This design was run with modified .lib files in place of the original ASAP7 PDK's. Gate delays, capacitances and power were changed (see the excerpt below), so these are not the results of the original ASAP7. The PDK's .lef, .gds and wire RC files are unchanged.

### src/rtl/cpu_pkg.sv
// Constants and types shared across the cpu_pipelined stages.
package cpu_pkg;
    localparam int XLEN = 32;

    localparam logic [XLEN-1:0] NOP_WORD  = 32'h0000_0013;
    localparam logic [XLEN-1:0] HALT_WORD = 32'hFFFF_FFFF;

    typedef enum logic [1:0] {
        RUN   = 2'd0,
        DRAIN = 2'd1,
        DONE  = 2'd2
    } fetch_state_t;

    typedef struct packed {
        logic            valid;
        logic [XLEN-1:0] pc;
        logic [XLEN-1:0] pc_plus4;
        logic [XLEN-1:0] instr;
    } if_id_t;
endpackage

### src/rtl/if_id_reg.sv
// IF/ID pipeline register with hold and bubble controls.
// Latency: one cycle from d to q.
// Backpressure: hold keeps q; bubble wins over hold and loads a NOP.
module if_id_reg
    import cpu_pkg::*;
#(
    parameter logic [XLEN-1:0] BUBBLE_INSTR = cpu_pkg::NOP_WORD
) (
    input  logic   clk,
    input  logic   reset,
    input  logic   hold,
    input  logic   bubble,
    input  if_id_t d,
    output if_id_t q
);
    if_id_t bubble_val;

    always_comb begin
        bubble_val          = '0;
        bubble_val.instr    = BUBBLE_INSTR;
    end

    always_ff @(posedge clk) begin
        if (!reset) begin
            q <= bubble_val;
        end else if (bubble) begin
            q <= bubble_val;
        end else if (!hold) begin
            q <= d;
        end
    end
endmodule

### src/rtl/if_fetch_stage.sv
// Instruction fetch: owns the PC, fills IF/ID, drains and halts on sentinel.
// Latency: one cycle from imem_rdata to IF/ID.
// Backpressure: stall holds PC and IF/ID; flush redirects and squashes.
module if_fetch_stage
    import cpu_pkg::*;
#(
    parameter logic [31:0] RESET_PC     = 32'h0000_0000,
    parameter int          IMEM_DEPTH   = 64,
    parameter logic [31:0] HALT_WORD    = cpu_pkg::HALT_WORD,
    parameter logic [31:0] NOP_WORD     = cpu_pkg::NOP_WORD,
    parameter int          DRAIN_CYCLES = 4
) (
    input  logic        clk,
    input  logic        reset,
    input  logic        stall,
    input  logic        flush,
    input  logic [31:0] branch_target,
    output logic [31:0] imem_addr,
    input  logic [31:0] imem_rdata,
    output logic        if_id_valid,
    output logic [31:0] if_id_pc,
    output logic [31:0] if_id_pc_plus4,
    output logic [31:0] if_id_instr,
    output logic        end_program,
    output logic [31:0] cycle_count
);
    localparam logic [29:0] DEPTH_WORDS = 30'(IMEM_DEPTH);
    localparam logic [7:0]  DRAIN_INIT  = 8'(DRAIN_CYCLES);

    logic [31:0]  pc;
    logic [31:0]  pc_plus4;
    logic [31:0]  target_aligned;
    logic [7:0]   drain_cnt;
    fetch_state_t state;
    logic         halt_hit;
    logic         ifid_hold;
    logic         ifid_bubble;
    if_id_t       ifid_d;
    if_id_t       ifid_q;

    assign pc_plus4       = pc + 32'd4;
    assign target_aligned = {branch_target[31:2], 2'b00};
    // Running off the end of memory is treated exactly like the sentinel.
    assign halt_hit       = (imem_rdata == HALT_WORD) || (pc[31:2] >= DEPTH_WORDS);
    assign imem_addr      = pc;

    always_comb begin
        ifid_hold   = 1'b0;
        ifid_bubble = 1'b1;
        if (state == RUN) begin
            if (flush) begin
                ifid_bubble = 1'b1;
            end else if (stall) begin
                ifid_bubble = 1'b0;
                ifid_hold   = 1'b1;
            end else begin
                ifid_bubble = halt_hit;
            end
        end
    end

    always_comb begin
        ifid_d          = '0;
        ifid_d.valid    = 1'b1;
        ifid_d.pc       = pc;
        ifid_d.pc_plus4 = pc_plus4;
        ifid_d.instr    = imem_rdata;
    end

    if_id_reg #(
        .BUBBLE_INSTR (NOP_WORD)
    ) u_if_id_reg (
        .clk    (clk),
        .reset  (reset),
        .hold   (ifid_hold),
        .bubble (ifid_bubble),
        .d      (ifid_d),
        .q      (ifid_q)
    );

    assign if_id_valid    = ifid_q.valid;
    assign if_id_pc       = ifid_q.pc;
    assign if_id_pc_plus4 = ifid_q.pc_plus4;
    assign if_id_instr    = ifid_q.instr;

    always_ff @(posedge clk) begin
        if (!reset) begin
            pc          <= RESET_PC;
            state       <= RUN;
            drain_cnt   <= 8'd0;
            end_program <= 1'b0;
            cycle_count <= 32'd0;
        end else begin
            if (!end_program && (cycle_count != 32'hFFFF_FFFF)) begin
                cycle_count <= cycle_count + 32'd1;
            end
            case (state)
                RUN: begin
                    if (flush) begin
                        pc <= target_aligned;
                    end else if (!stall) begin
                        if (halt_hit) begin
                            drain_cnt <= DRAIN_INIT;
                            state     <= DRAIN;
                        end else begin
                            pc <= pc_plus4;
                        end
                    end
                end
                DRAIN: begin
                    // A flush here means an older branch made the halt wrong-path.
                    if (flush) begin
                        pc        <= target_aligned;
                        drain_cnt <= 8'd0;
                        state     <= RUN;
                    end else if (!stall) begin
                        drain_cnt <= drain_cnt - 8'd1;
                        if (drain_cnt == 8'd1) begin
                            state       <= DONE;
                            end_program <= 1'b1;
                        end
                    end
                end
                DONE: begin
                    end_program <= 1'b1;
                end
                default: begin
                    state <= RUN;
                end
            endcase
        end
    end
endmodule
### config.mk
export PLATFORM = asap7
export DESIGN_NAME = if_fetch_stage
export DESIGN_NICKNAME = d
export VERILOG_FILES = /design/src/rtl/cpu_pkg.sv /design/src/rtl/if_id_reg.sv /design/src/rtl/if_fetch_stage.sv
export SDC_FILE = /design/constraint.sdc
export NUM_CORES = 1
export LEC_CHECK = 0
export BUFFER_PORTS_ARGS = -buffer_cell BUFx2_ASAP7_75t_R
export CAP_MARGIN = 20
export CORE_MARGIN = 1.2
export CORE_UTILIZATION = 25
export CORNER = TC
export DETAILED_ROUTE_END_ITERATION = 12
export SYNTH_ARGS = -nofsm -noshare
export SYNTH_HDL_FRONTEND = slang
export SYNTH_SLANG_ARGS = --single-unit
export TC_NLDM_LIB_FILES = /design/modified/asap7sc7p5t_AO_RVT_TT_nldm_211120.lib /design/modified/asap7sc7p5t_INVBUF_RVT_TT_nldm_220122.lib /design/modified/asap7sc7p5t_OA_RVT_TT_nldm_211120.lib /design/modified/asap7sc7p5t_SIMPLE_RVT_TT_nldm_211120.lib /design/modified/asap7sc7p5t_SEQ_RVT_TT_nldm_220123.lib
export TNS_END_PERCENT = 30
### constraint.sdc
# times in ps, capacitances in fF
create_clock -name clk -period 310 [get_ports clk]
set_clock_uncertainty 15 [all_clocks]
set_input_delay 31 -clock clk [delete_from_list [all_inputs] [get_ports clk]]
set_output_delay 31 -clock clk [all_outputs]
set_load 1 [all_outputs]
### asap7_excerpts/config.mk
# From asap7/config.mk (excerpt)
# The design's config.mk overrides what is set with ?=.
export DONT_USE_CELLS          = *x1p*_ASAP7* *xp*_ASAP7*
export DONT_USE_CELLS          += SDF* ICG*
export MIN_ROUTING_LAYER       ?= M2
export MIN_CLK_ROUTING_LAYER   ?= M4
export MAX_ROUTING_LAYER       ?= M7
### asap7_excerpts/tech.lef
# From asap7/lef/asap7_tech_1x_201209.lef (excerpt)
LAYER M1
  TYPE ROUTING ;
  DIRECTION VERTICAL ;
  PITCH 0.036 ;
  WIDTH 0.018 ;
END M1
LAYER M2
  TYPE ROUTING ;
  DIRECTION HORIZONTAL ;
  WIDTH 0.018 ;
  PITCH 0.045 0.036 ;
END M2
LAYER M3
  TYPE ROUTING ;
  DIRECTION VERTICAL ;
  PITCH 0.036 ;
  WIDTH 0.018 ;
END M3
LAYER M4
  TYPE ROUTING ;
  DIRECTION HORIZONTAL ;
  PITCH 0.048 ;
  WIDTH 0.024 ;
END M4
LAYER M5
  TYPE ROUTING ;
  DIRECTION VERTICAL ;
  PITCH 0.048 ;
  WIDTH 0.024 ;
END M5
LAYER M6
  TYPE ROUTING ;
  DIRECTION HORIZONTAL ;
  PITCH 0.064 ;
  WIDTH 0.032 ;
END M6
LAYER M7
  TYPE ROUTING ;
  DIRECTION VERTICAL ;
  PITCH 0.064 ;
  WIDTH 0.032 ;
  TYPE ROUTING ;
  DIRECTION VERTICAL ;
END M7
# From asap7/lef/asap7sc7p5t_28_R_1x_220121a.lef (excerpt)
SITE asap7sc7p5t
  CLASS CORE ;
  SIZE 0.054 BY 0.270 ;
END asap7sc7p5t
### asap7_excerpts/setRC.tcl
# From asap7/setRC.tcl (excerpt)
# Resistance in kohm and capacitance in fF, per um of wire. Final timing uses extracted values instead.
set_layer_rc -layer M2 -resistance 4.62311E-02 -capacitance 1.84542E-01
set_layer_rc -layer M3 -resistance 3.63251E-02 -capacitance 1.53955E-01
set_layer_rc -layer M4 -resistance 2.03083E-02 -capacitance 1.89434E-01
set_layer_rc -layer M5 -resistance 1.93005E-02 -capacitance 1.71593E-01
set_layer_rc -layer M6 -resistance 1.18619E-02 -capacitance 1.76146E-01
set_layer_rc -layer M7 -resistance 1.25311E-02 -capacitance 1.47030E-01
set_wire_rc -signal -resistance 3.23151E-02 -capacitance 1.73323E-01
set_wire_rc -clock -resistance 5.13971E-02 -capacitance 1.44549E-01
### asap7_excerpts/modified/cells.lib
/* modified .lib: these are not the original PDK's values */
/* Excerpt of the modified library that the flow read. It holds, for a selection of cell families,
   the type with the most total area after synthesis. It also covers part of the worst setup path
   after layout. Some of that path's arcs have their delay table, with only the index points near
   the path's slews and loads. The other tables are samples, cut to their first index points. All
   files have the units and conditions of the first. Everything else is left out. */
/* /design/modified/asap7sc7p5t_AO_RVT_TT_nldm_211120.lib (modified) */
library (asap7sc7p5t_AO_RVT_TT_nldm_211120) {
  delay_model : table_lookup;
  capacitive_load_unit (1,ff);
  leakage_power_unit : "1pW";
  time_unit : "1ps";
  voltage_unit : "1V";
  nom_voltage : 0.7;
  lu_table_template (delay_template_7x7_x1) {
    variable_1 : input_net_transition;
    variable_2 : total_output_net_capacitance;
  }
  cell (AO21x1_ASAP7_75t_R) {
    area : 0.08748;
    leakage_power () {
      value : 167.44;
    }
    pin (Y) {
      direction : output;
      function : "(A1 * A2) + (B)";
      max_capacitance : 46.08;
      timing () {
        related_pin : "A1";
        timing_sense : positive_unate;
        timing_type : combinational;
        cell_rise (delay_template_7x7_x1) {
          index_1 ("5, 10");
          index_2 ("0.72, 1.44");
          values ( \
            "12.9579, 15.5013", \
            "13.819, 16.361" \
          );
        }
      }
    }
    pin (A1) {
      direction : input;
      capacitance : 0.461501;
    }
    pin (A2) {
      direction : input;
      capacitance : 0.473117;
    }
    pin (B) {
      direction : input;
      capacitance : 0.473712;
    }
  }
}
/* /design/modified/asap7sc7p5t_INVBUF_RVT_TT_nldm_220122.lib (modified) */
library (asap7sc7p5t_INVBUF_RVT_TT_nldm_211120) {
  lu_table_template (delay_template_7x7_x1) {
    variable_1 : input_net_transition;
    variable_2 : total_output_net_capacitance;
  }
  power_lut_template (power_template_7x7_x1) {
    variable_1 : input_transition_time;
    variable_2 : total_output_net_capacitance;
  }
  cell (BUFx2_ASAP7_75t_R) {
    area : 0.0729;
    leakage_power () {
      value : 170.532;
    }
    pin (Y) {
      direction : output;
      function : "A";
      max_capacitance : 92.16;
      timing () {
        related_pin : "A";
        timing_sense : positive_unate;
        timing_type : combinational;
        cell_rise (delay_template_7x7_x1) {
          index_1 ("5, 10");
          index_2 ("1.44, 2.88, 5.76");
          values ( \
            "14.3968, 17.2155, 22.2949", \
            "15.9081, 18.6676, 23.84" \
          );
        }
      }
      internal_power () {
        related_pin : "A";
        rise_power (power_template_7x7_x1) {
          index_1 ("5, 10, 20");
          index_2 ("1.44, 2.88");
          values ( \
            "0.144248, 0.151146", \
            "0.141223, 0.147548", \
            "0.134926, 0.138964" \
          );
        }
      }
    }
    pin (A) {
      direction : input;
      capacitance : 0.384681;
    }
  }
  cell (INVx1_ASAP7_75t_R) {
    area : 0.04374;
    leakage_power () {
      value : 78.273;
    }
    pin (Y) {
      direction : output;
      function : "!A";
      max_capacitance : 46.08;
      timing () {
        related_pin : "A";
        timing_sense : negative_unate;
        timing_type : combinational;
        cell_rise (delay_template_7x7_x1) {
          index_1 ("5, 10, 20");
          index_2 ("0.72, 1.44, 2.88");
          values ( \
            "6.56179, 9.34919, 14.7967", \
            "8.26439, 11.0351, 16.4473", \
            "11.0135, 14.5052, 20.1064" \
          );
        }
      }
    }
    pin (A) {
      direction : input;
      capacitance : 0.489743;
    }
  }
}
/* /design/modified/asap7sc7p5t_OA_RVT_TT_nldm_211120.lib (modified) */
library (asap7sc7p5t_OA_RVT_TT_nldm_211120) {
  lu_table_template (delay_template_7x7_x1) {
    variable_1 : input_net_transition;
    variable_2 : total_output_net_capacitance;
  }
  power_lut_template (power_template_7x7_x1) {
    variable_1 : input_transition_time;
    variable_2 : total_output_net_capacitance;
  }
  cell (OA211x2_ASAP7_75t_R) {
    area : 0.11664;
    leakage_power () {
      value : 286.787;
    }
    pin (Y) {
      direction : output;
      function : "(A1 * B * C) + (A2 * B * C)";
      max_capacitance : 92.16;
      internal_power () {
        related_pin : "C";
        when : "(!A1 * A2 * B)";
        rise_power (power_template_7x7_x1) {
          index_1 ("5, 10");
          index_2 ("1.44, 2.88, 5.76");
          values ( \
            "0.173328, 0.179022, 0.186296", \
            "0.171513, 0.177335, 0.185108" \
          );
        }
      }
    }
    pin (A1) {
      direction : input;
      capacitance : 0.449045;
    }
    pin (A2) {
      direction : input;
      capacitance : 0.475555;
    }
    pin (B) {
      direction : input;
      capacitance : 0.362307;
    }
    pin (C) {
      direction : input;
      capacitance : 0.372098;
    }
  }
  cell (OA21x2_ASAP7_75t_R) {
    area : 0.10206;
    pin (Y) {
      direction : output;
      function : "(A1 * B) + (A2 * B)";
      max_capacitance : 92.16;
      timing () {
        related_pin : "A2";
        timing_sense : positive_unate;
        timing_type : combinational;
        cell_rise (delay_template_7x7_x1) {
          index_1 ("10, 20, 40");
          index_2 ("1.44, 2.88, 5.76");
          values ( \
            "16.4692, 19.2245, 23.9945", \
            "18.8111, 21.5917, 26.357", \
            "22.8434, 25.6621, 30.4628" \
          );
        }
      }
    }
    pin (A1) {
      direction : input;
      capacitance : 0.510309;
    }
    pin (A2) {
      direction : input;
      capacitance : 0.5381;
    }
    pin (B) {
      direction : input;
      capacitance : 0.526842;
    }
  }
}
/* /design/modified/asap7sc7p5t_SIMPLE_RVT_TT_nldm_211120.lib (modified) */
library (asap7sc7p5t_SIMPLE_RVT_TT_nldm_211120) {
  lu_table_template (delay_template_7x7_x1) {
    variable_1 : input_net_transition;
    variable_2 : total_output_net_capacitance;
  }
  cell (AND2x2_ASAP7_75t_R) {
    area : 0.08748;
    leakage_power () {
      value : 197.718;
    }
    pin (Y) {
      direction : output;
      function : "(A * B)";
      max_capacitance : 92.16;
      timing () {
        related_pin : "A";
        timing_sense : positive_unate;
        timing_type : combinational;
        cell_rise (delay_template_7x7_x1) {
          index_1 ("5, 10");
          index_2 ("1.44, 2.88");
          values ( \
            "15.5011, 18.3594", \
            "16.4673, 19.3171" \
          );
        }
      }
    }
    pin (A) {
      direction : input;
      capacitance : 0.362494;
    }
    pin (B) {
      direction : input;
      capacitance : 0.394741;
    }
  }
  cell (NAND2x1_ASAP7_75t_R) {
    area : 0.08748;
    leakage_power () {
      value : 127.73;
    }
    pin (Y) {
      direction : output;
      function : "(!A) + (!B)";
      max_capacitance : 46.08;
      timing () {
        related_pin : "A";
        timing_sense : negative_unate;
        timing_type : combinational;
        cell_rise (delay_template_7x7_x1) {
          index_1 ("5, 10, 20");
          index_2 ("0.72, 1.44, 2.88");
          values ( \
            "6.84889, 8.80526, 12.621", \
            "7.98105, 10.0016, 13.8047", \
            "10.3955, 12.378, 16.2281" \
          );
        }
      }
    }
    pin (A) {
      direction : input;
      capacitance : 0.722834;
    }
    pin (B) {
      direction : input;
      capacitance : 0.722942;
    }
  }
  cell (NOR3x1_ASAP7_75t_R) {
    area : 0.16038;
    leakage_power () {
      value : 98.3703;
    }
    pin (Y) {
      direction : output;
      function : "(!A * !B * !C)";
      max_capacitance : 46.08;
      timing () {
        related_pin : "C";
        timing_sense : negative_unate;
        timing_type : combinational;
        cell_rise (delay_template_7x7_x1) {
          index_1 ("20, 40");
          index_2 ("1.44, 2.88, 5.76");
          values ( \
            "20.3129, 26.5297, 38.8396", \
            "24.0297, 30.834, 43.4182" \
          );
        }
      }
    }
    pin (A) {
      direction : input;
      capacitance : 1.15794;
    }
    pin (B) {
      direction : input;
      capacitance : 1.12482;
    }
    pin (C) {
      direction : input;
      capacitance : 1.08698;
    }
  }
  cell (OR2x2_ASAP7_75t_R) {
    area : 0.08748;
    pin (Y) {
      direction : output;
      function : "(A) + (B)";
      max_capacitance : 92.16;
      timing () {
        related_pin : "B";
        timing_sense : positive_unate;
        timing_type : combinational;
        cell_fall (delay_template_7x7_x1) {
          index_1 ("10, 20");
          index_2 ("2.88, 5.76, 11.52, 23.04");
          values ( \
            "27.2473, 32.8847, 42.8245, 61.6848", \
            "30.4386, 36.0808, 46.0261, 64.8897" \
          );
        }
      }
    }
    pin (A) {
      direction : input;
      capacitance : 0.435777;
    }
    pin (B) {
      direction : input;
      capacitance : 0.447857;
    }
  }
  cell (OR3x1_ASAP7_75t_R) {
    area : 0.08748;
    leakage_power () {
      value : 187.694;
    }
    pin (Y) {
      direction : output;
      function : "(A) + (B) + (C)";
      max_capacitance : 46.08;
      timing () {
        related_pin : "C";
        timing_sense : positive_unate;
        timing_type : combinational;
        cell_fall (delay_template_7x7_x1) {
          index_1 ("20, 40");
          index_2 ("2.88, 5.76");
          values ( \
            "40.2731, 50.4661", \
            "43.9998, 54.1641" \
          );
        }
      }
    }
    pin (A) {
      direction : input;
      capacitance : 0.508698;
    }
    pin (B) {
      direction : input;
      capacitance : 0.475633;
    }
    pin (C) {
      direction : input;
      capacitance : 0.475879;
    }
  }
  cell (OR5x1_ASAP7_75t_R) {
    area : 0.11664;
    pin (Y) {
      direction : output;
      function : "(A) + (B) + (C) + (D) + (E)";
      max_capacitance : 46.08;
      timing () {
        related_pin : "E";
        timing_sense : positive_unate;
        timing_type : combinational;
        cell_fall (delay_template_7x7_x1) {
          index_1 ("10, 20, 40, 80");
          index_2 ("0.72, 1.44, 2.88");
          values ( \
            "46.0648, 50.5405, 57.7535", \
            "47.9307, 52.4115, 59.6186", \
            "51.1289, 55.6233, 62.8203", \
            "55.9277, 60.5052, 67.8026" \
          );
        }
      }
    }
    pin (A) {
      direction : input;
      capacitance : 0.444328;
    }
    pin (B) {
      direction : input;
      capacitance : 0.403914;
    }
    pin (C) {
      direction : input;
      capacitance : 0.402485;
    }
    pin (D) {
      direction : input;
      capacitance : 0.403027;
    }
    pin (E) {
      direction : input;
      capacitance : 0.435112;
    }
  }
  cell (TIELOx1_ASAP7_75t_R) {
    area : 0.04374;
    leakage_power () {
      value : 2.78139;
    }
    pin (L) {
      direction : output;
      function : "0";
    }
  }
  cell (XNOR2x2_ASAP7_75t_R) {
    area : 0.16038;
    leakage_power () {
      value : 260.191;
    }
    pin (Y) {
      direction : output;
      function : "(A * B) + (!A * !B)";
      max_capacitance : 92.16;
      timing () {
        related_pin : "A";
        timing_sense : positive_unate;
        timing_type : combinational;
        when : "B";
        cell_rise (delay_template_7x7_x1) {
          index_1 ("5, 10");
          index_2 ("1.44, 2.88, 5.76");
          values ( \
            "25.2488, 29.5099, 36.8276", \
            "26.5801, 30.8406, 38.1598" \
          );
        }
      }
    }
    pin (A) {
      direction : input;
      capacitance : 0.953202;
    }
    pin (B) {
      direction : input;
      capacitance : 0.921541;
    }
  }
}
/* /design/modified/asap7sc7p5t_SEQ_RVT_TT_nldm_220123.lib (modified) */
library (asap7sc7p5t_SEQ_RVT_TT_nldm_220123) {
  lu_table_template (delay_template_7x7) {
    variable_1 : input_net_transition;
    variable_2 : total_output_net_capacitance;
  }
  power_lut_template (passive_power_template_7x1) {
    variable_1 : input_transition_time;
  }
  cell (DFFHQNx1_ASAP7_75t_R) {
    area : 0.2916;
    leakage_power () {
      value : 238.926;
    }
    pin (QN) {
      direction : output;
      function : "IQN";
      max_capacitance : 46.08;
      timing () {
        related_pin : "CLK";
        timing_sense : non_unate;
        timing_type : rising_edge;
        cell_fall (delay_template_7x7) {
          index_1 ("10, 20");
          index_2 ("1.44, 2.88");
          values ( \
            "40.8459, 47.3328", \
            "43.3987, 49.8844" \
          );
        }
      }
    }
    pin (CLK) {
      direction : input;
      capacitance : 0.356052;
      internal_power () {
        when : "(!D * !QN)";
        fall_power (passive_power_template_7x1) {
          index_1 ("5, 10, 20");
          values ( \
            "0.659913, 0.655966, 0.649182" \
          );
        }
      }
    }
    pin (D) {
      direction : input;
      capacitance : 0.419117;
    }
    ff (IQN,IQNN) {
      clocked_on : "CLK";
      next_state : "!D";
    }
  }
}
Results with the modified .lib:
# Use of the excerpt's cells after synthesis
[synth_cells_by_type] lib_cell="DFFHQNx1" count=166 total_area_um2=48.406
[synth_cells_by_type] lib_cell="BUFx2" count=161 total_area_um2=11.737
[synth_cells_by_type] lib_cell="OA211x2" count=77 total_area_um2=8.981
[synth_cells_by_type] lib_cell="INVx1" count=167 total_area_um2=7.305
[synth_cells_by_type] lib_cell="NAND2x1" count=75 total_area_um2=6.561
[synth_cells_by_type] lib_cell="AND2x2" count=55 total_area_um2=4.811
[synth_cells_by_type] lib_cell="OA21x2" count=47 total_area_um2=4.797
[synth_cells_by_type] lib_cell="AO21x1" count=49 total_area_um2=4.287
[synth_cells_by_type] lib_cell="XNOR2x2" count=16 total_area_um2=2.566
[synth_cells_by_type] lib_cell="OR3x1" count=23 total_area_um2=2.012
[synth_cells_by_type] lib_cell="NOR3x1" count=7 total_area_um2=1.123
[synth_cells_by_type] lib_cell="OR2x2" count=10 total_area_um2=0.875
[synth_cells_by_type] lib_cell="OR5x1" count=7 total_area_um2=0.816
[synth_cells_by_type] lib_cell="TIELOx1" count=1 total_area_um2=0.044
[synth_cells_by_type] lib_cell="types not in the excerpt (15)" count=175 total_area_um2=19.464
[synth_cells_by_type] lib_cell="all cells" count=1036 total_area_um2=123.784

# Cell delays on the worst setup path of the routed design
# With extracted wires. A load is pins plus wire; the timer also models wire resistance, so a delay can differ from the table's value at that load.
[layout_launch] path_kind="reg-to-reg" launch_clock_arrival_ps=60.4
[layout_path_arcs] lib_cell="DFFHQNx1" arc="CLK -> QN" edge_in_out="rise -> fall" wire_delay_in_ps=0.0 input_slew_ps=10.1 load_cap_fF=2.35 cell_delay_ps=44.9
[layout_path_arcs] lib_cell="OR5x1" arc="E -> Y" edge_in_out="fall -> fall" wire_delay_in_ps=0.1 input_slew_ps=25.0 load_cap_fF=1.73 cell_delay_ps=54.6
[layout_path_arcs] lib_cell="OR3x1" arc="C -> Y" edge_in_out="fall -> fall" wire_delay_in_ps=0.1 input_slew_ps=23.7 load_cap_fF=5.34 cell_delay_ps=49.5
[layout_path_arcs] lib_cell="OR4x1" arc="B -> Y" edge_in_out="fall -> fall" wire_delay_in_ps=0.4 input_slew_ps=43.7 load_cap_fF=0.62 cell_delay_ps=41.8
[layout_path_arcs] lib_cell="OR2x2" arc="B -> Y" edge_in_out="fall -> fall" wire_delay_in_ps=0.0 input_slew_ps=13.2 load_cap_fF=8.02 cell_delay_ps=37.2
[layout_path_arcs] lib_cell="NOR3x1" arc="C -> Y" edge_in_out="fall -> rise" wire_delay_in_ps=1.4 input_slew_ps=34.9 load_cap_fF=1.77 cell_delay_ps=24.6
[layout_path_arcs] lib_cell="OA21x2" arc="A2 -> Y" edge_in_out="rise -> rise" wire_delay_in_ps=0.1 input_slew_ps=26.8 load_cap_fF=0.47 cell_delay_ps=18.3
[layout_path_end] arrival_ps=333.5 t_required_ps=344.4 path_slack_ps=10.9

Results with the modified .lib:
==> impl_metrics.json <==
{
  "endpoint_kind": "register",
  "synth_warnings": 1,
  "cts_tree": "built",
  "cp-start-kind": "register",
  "routedWlPerCell_um": 2.212,
  "core_area_um2": 485.4,
  "finalHoldViolCount": 0,
  "rows": 81,
  "final_cell_area_um2": 153.7,
  "antenna_cells": 0,
  "syn_area_um2": 123.8,
  "stdcell_count": 1453,
  "p_clk_share_pct": 36.4,
  "ant_nets": 0,
  "switching_share_pct": 24.04,
  "grt_pass1_vias": 8847,
  "fmax_ghz": 3.344,
  "status": "finished clean",
  "reg2reg_depth": 6,
  "fill_cells": 2221,
  "p_int_mw": 1.220,
  "power_density_mw_per_mm2": 10460,
  "yosysUniqueCellTypes": 29,
  "ys_ff_latch": 166,
  "path_clk_slew_ps": 10,
  "synthArstFlopShare_pct": 0,
  "finalCritPeriodShare_pct": 96.47,
  "die_x_um": 24.65,
  "power_frac_comb_pct": 14.1,
  "numCtsBuffers": 17,
  "seqPwrFrac_pct": 49.6,
  "p_total_mw": 1.607,
  "dieArea_um2": 607.7,
  "overflow": 0,
  "critical_path_class": "reg -> reg",
  "grt_pass1_wl_mm": 4.885,
  "r2r-start": "cycle_count[10]",
  "r2r_end": "cycle_count[21]",
  "clockBufferDepth": 2,
  "hold_end": "u_if_id_reg.q[96]",
  "drv_cap": 0,
  "grtUsageTotal_pct": 6.430,
  "dp_hpwl_mm": 2.449,
  "synth_most_common_cell": "INVx1",
  "port_buffers": 221,
  "cts.sinks": 166,
  "leakage_nw": 197.0,
  "clock_latency_ps": 61,
  "rsz0062_at_grt": "false",
  "min_path_cells": 3,
  "vias": 9483,
  "syn_avg_cell_area_um2": 0.1195,
  "pre_cts_ws_ps": 6.192,
  "ir_drop_uv": 3789,
  "r2r_setup_slack_ps": 11,
  "ys.flop_type": "DFFHQNx1",
  "dpl_cell_area_um2": 136.4,
  "yosysSeqAreaShare_pct": 39.10,
  "dieHeight_um": 24.65,
  "layout-drive-gt1-share_pct": 48.18,
  "worst_slack_ps": 10.94,
  "ys_top_cells_by_count": "INVx1, DFFHQNx1, BUFx2",
  "crit_fanout": 9,
  "wirelength_mm": 3.214,
  "hp-class": "in -> reg",
  "worstPathArrival_ps": 333,
  "slew_headroom_pct": 58.15,
  "syn_to_final_growth_pct": 24.15,
  "setup_tns_ps": 0,
  "grt_start_max_net_pins": 58,
  "drv_slew": 0,
  "yosys.area.top_type": "DFFHQNx1",
  "remaining_drc_errors": 0,
  "pin_count": 230,
  "cts_setup_buffers": 0,
  "synth_area_leaders": "DFFHQNx1, BUFx2, OA211x2",
  "first_pass_iters": 4,
  "drt_iter0_drc": 161,
  "syn_inst": 1036,
  "htreeDepth": 4,
  "layout.nets": 1346,
  "p_switching_uw": 386.3,
  "place_congestion": 0.5505,
  "final-setup-viol-count": 0,
  "cts-root-buf": "BUFx8",
  "synth_top_area_share_pct": 39.10,
  "vias_per_cell": 6.526,
  "post-route-min-period_ps": 299.1,
  "crit_required_ps": 344,
  "placed_cells": 1299,
  "start_util_pct": 25.50,
  "worstHoldStart": "stall",
  "tightest_slew_ps": 133.9
}
==> area by class of cell <==
type                    instances  area, um2  share of cell area, %
well taps                     162      4.724                  3.074
inverters                     167      7.305                  4.753
clock buffers                  17      5.307                  3.454
clock inverters                15      3.047                  1.983
flip-flops and latches        166      48.41                  31.50
multi-input cells             538      55.86                  36.35
repair buffers                382      28.77                  18.72
tie cells                       6     0.2624                 0.1708
==> timing repair <==
action | 4_1_cts | 5_1_grt
endpoints found under the setup margin | 0 | 1
hold buffers | 122 | 0
hold endpoints to repair | 62 | 0
resized for setup | 0 | 0
==> kinds of logic (layout without fill, tap and decap cells) <==
kind of cell	after synthesis	in the layout	synth area share, %
buf+inv	331	581	15.74
flops	166	166	39.10
simple gates	291	291	21.91
compound gates	225	225	20.31
other cells	1	6	0.03534
xor+xnor	22	22	2.909
==> worst max path at each step <==
stage	startpoint	end	slack (ps)	depth (start not counted)
global placement	imem_addr[6]	u_if_id_reg.q[61]	5	7
detailed placement	imem_addr[6]	u_if_id_reg.q[61]	6	7
global route	imem_addr[6]	u_if_id_reg.q[61]	0.2	7
CTS	imem_addr[6]	u_if_id_reg.q[49]	7	7
floorplan	imem_addr[2]	u_if_id_reg.q[63]	-11	9
finish	cycle_count[10]	cycle_count[21]	11	6
==> stage by stage <==
stage | utilization (%) | hold slack, ps
2_1_floorplan | - | 24.14
3_5_place_dp | 28.11 | 27.07
5_1_grt | 31.66 | 3.186
4_1_cts | 31.66 | 2.937
3_3_place_gp | 28.11 | 26.11
6_report | 31.66 | 3.193
==> registers in the layout, summed over array words and instances (netlist names) <==
register	flops
imem_addr	30
cycle_count	32
drain_cnt	8
state	2
u_if_id_reg.q	93
end_program	1
==> cells in the final DEF, fill, tap and decap left out, types with 12 or more instances in the layout <==
master    instances
INVx1           167
BUFx2           343
OR4x1            18
OAI21x1          17
AND2x2           55
AOI21x1          16
AND3x1           55
NOR2x1           12
DFFHQNx1        166
OA21x2           47
BUFx16f          16
OR3x1            23
AO21x1           49
BUFx3            33
AND4x1           20
NAND2x1          75
XNOR2x2          16
OA211x2          77
==> power groups by stage <==
stage	Clock (mW)	Sequential, mW	Combinational (mW)
2_1_floorplan	0	0.810	0.163
3_3_place_gp	0	0.813	0.204
3_5_place_dp	0	0.813	0.205
4_1_cts	0.595	0.797	0.228
5_1_grt	0.617	0.797	0.241
6_report	0.584	0.796	0.226
==> layer usage <==
layer / GRT usage, % / routed length, um / vias to the layer above
M2: 14.11 / 1281 / 4950
M7: 0.009158 / 4 / -
M5: 2.495 / 150 / 3
M3: 11.69 / 1421 / 588
M4: 3.454 / 355 / 143
M1: - / - / 3797
M6: 0.01002 / 0 / 2
==> critical path, cell delays in order, from the launching register on <==
cell	delay, ps
DFFHQNx1	45
OR5x1	55
OR3x1	49
OR4x1	42
OR2x2	37
NOR3x1	25
OA21x2	18
Power figures use the tool's default switching activity.
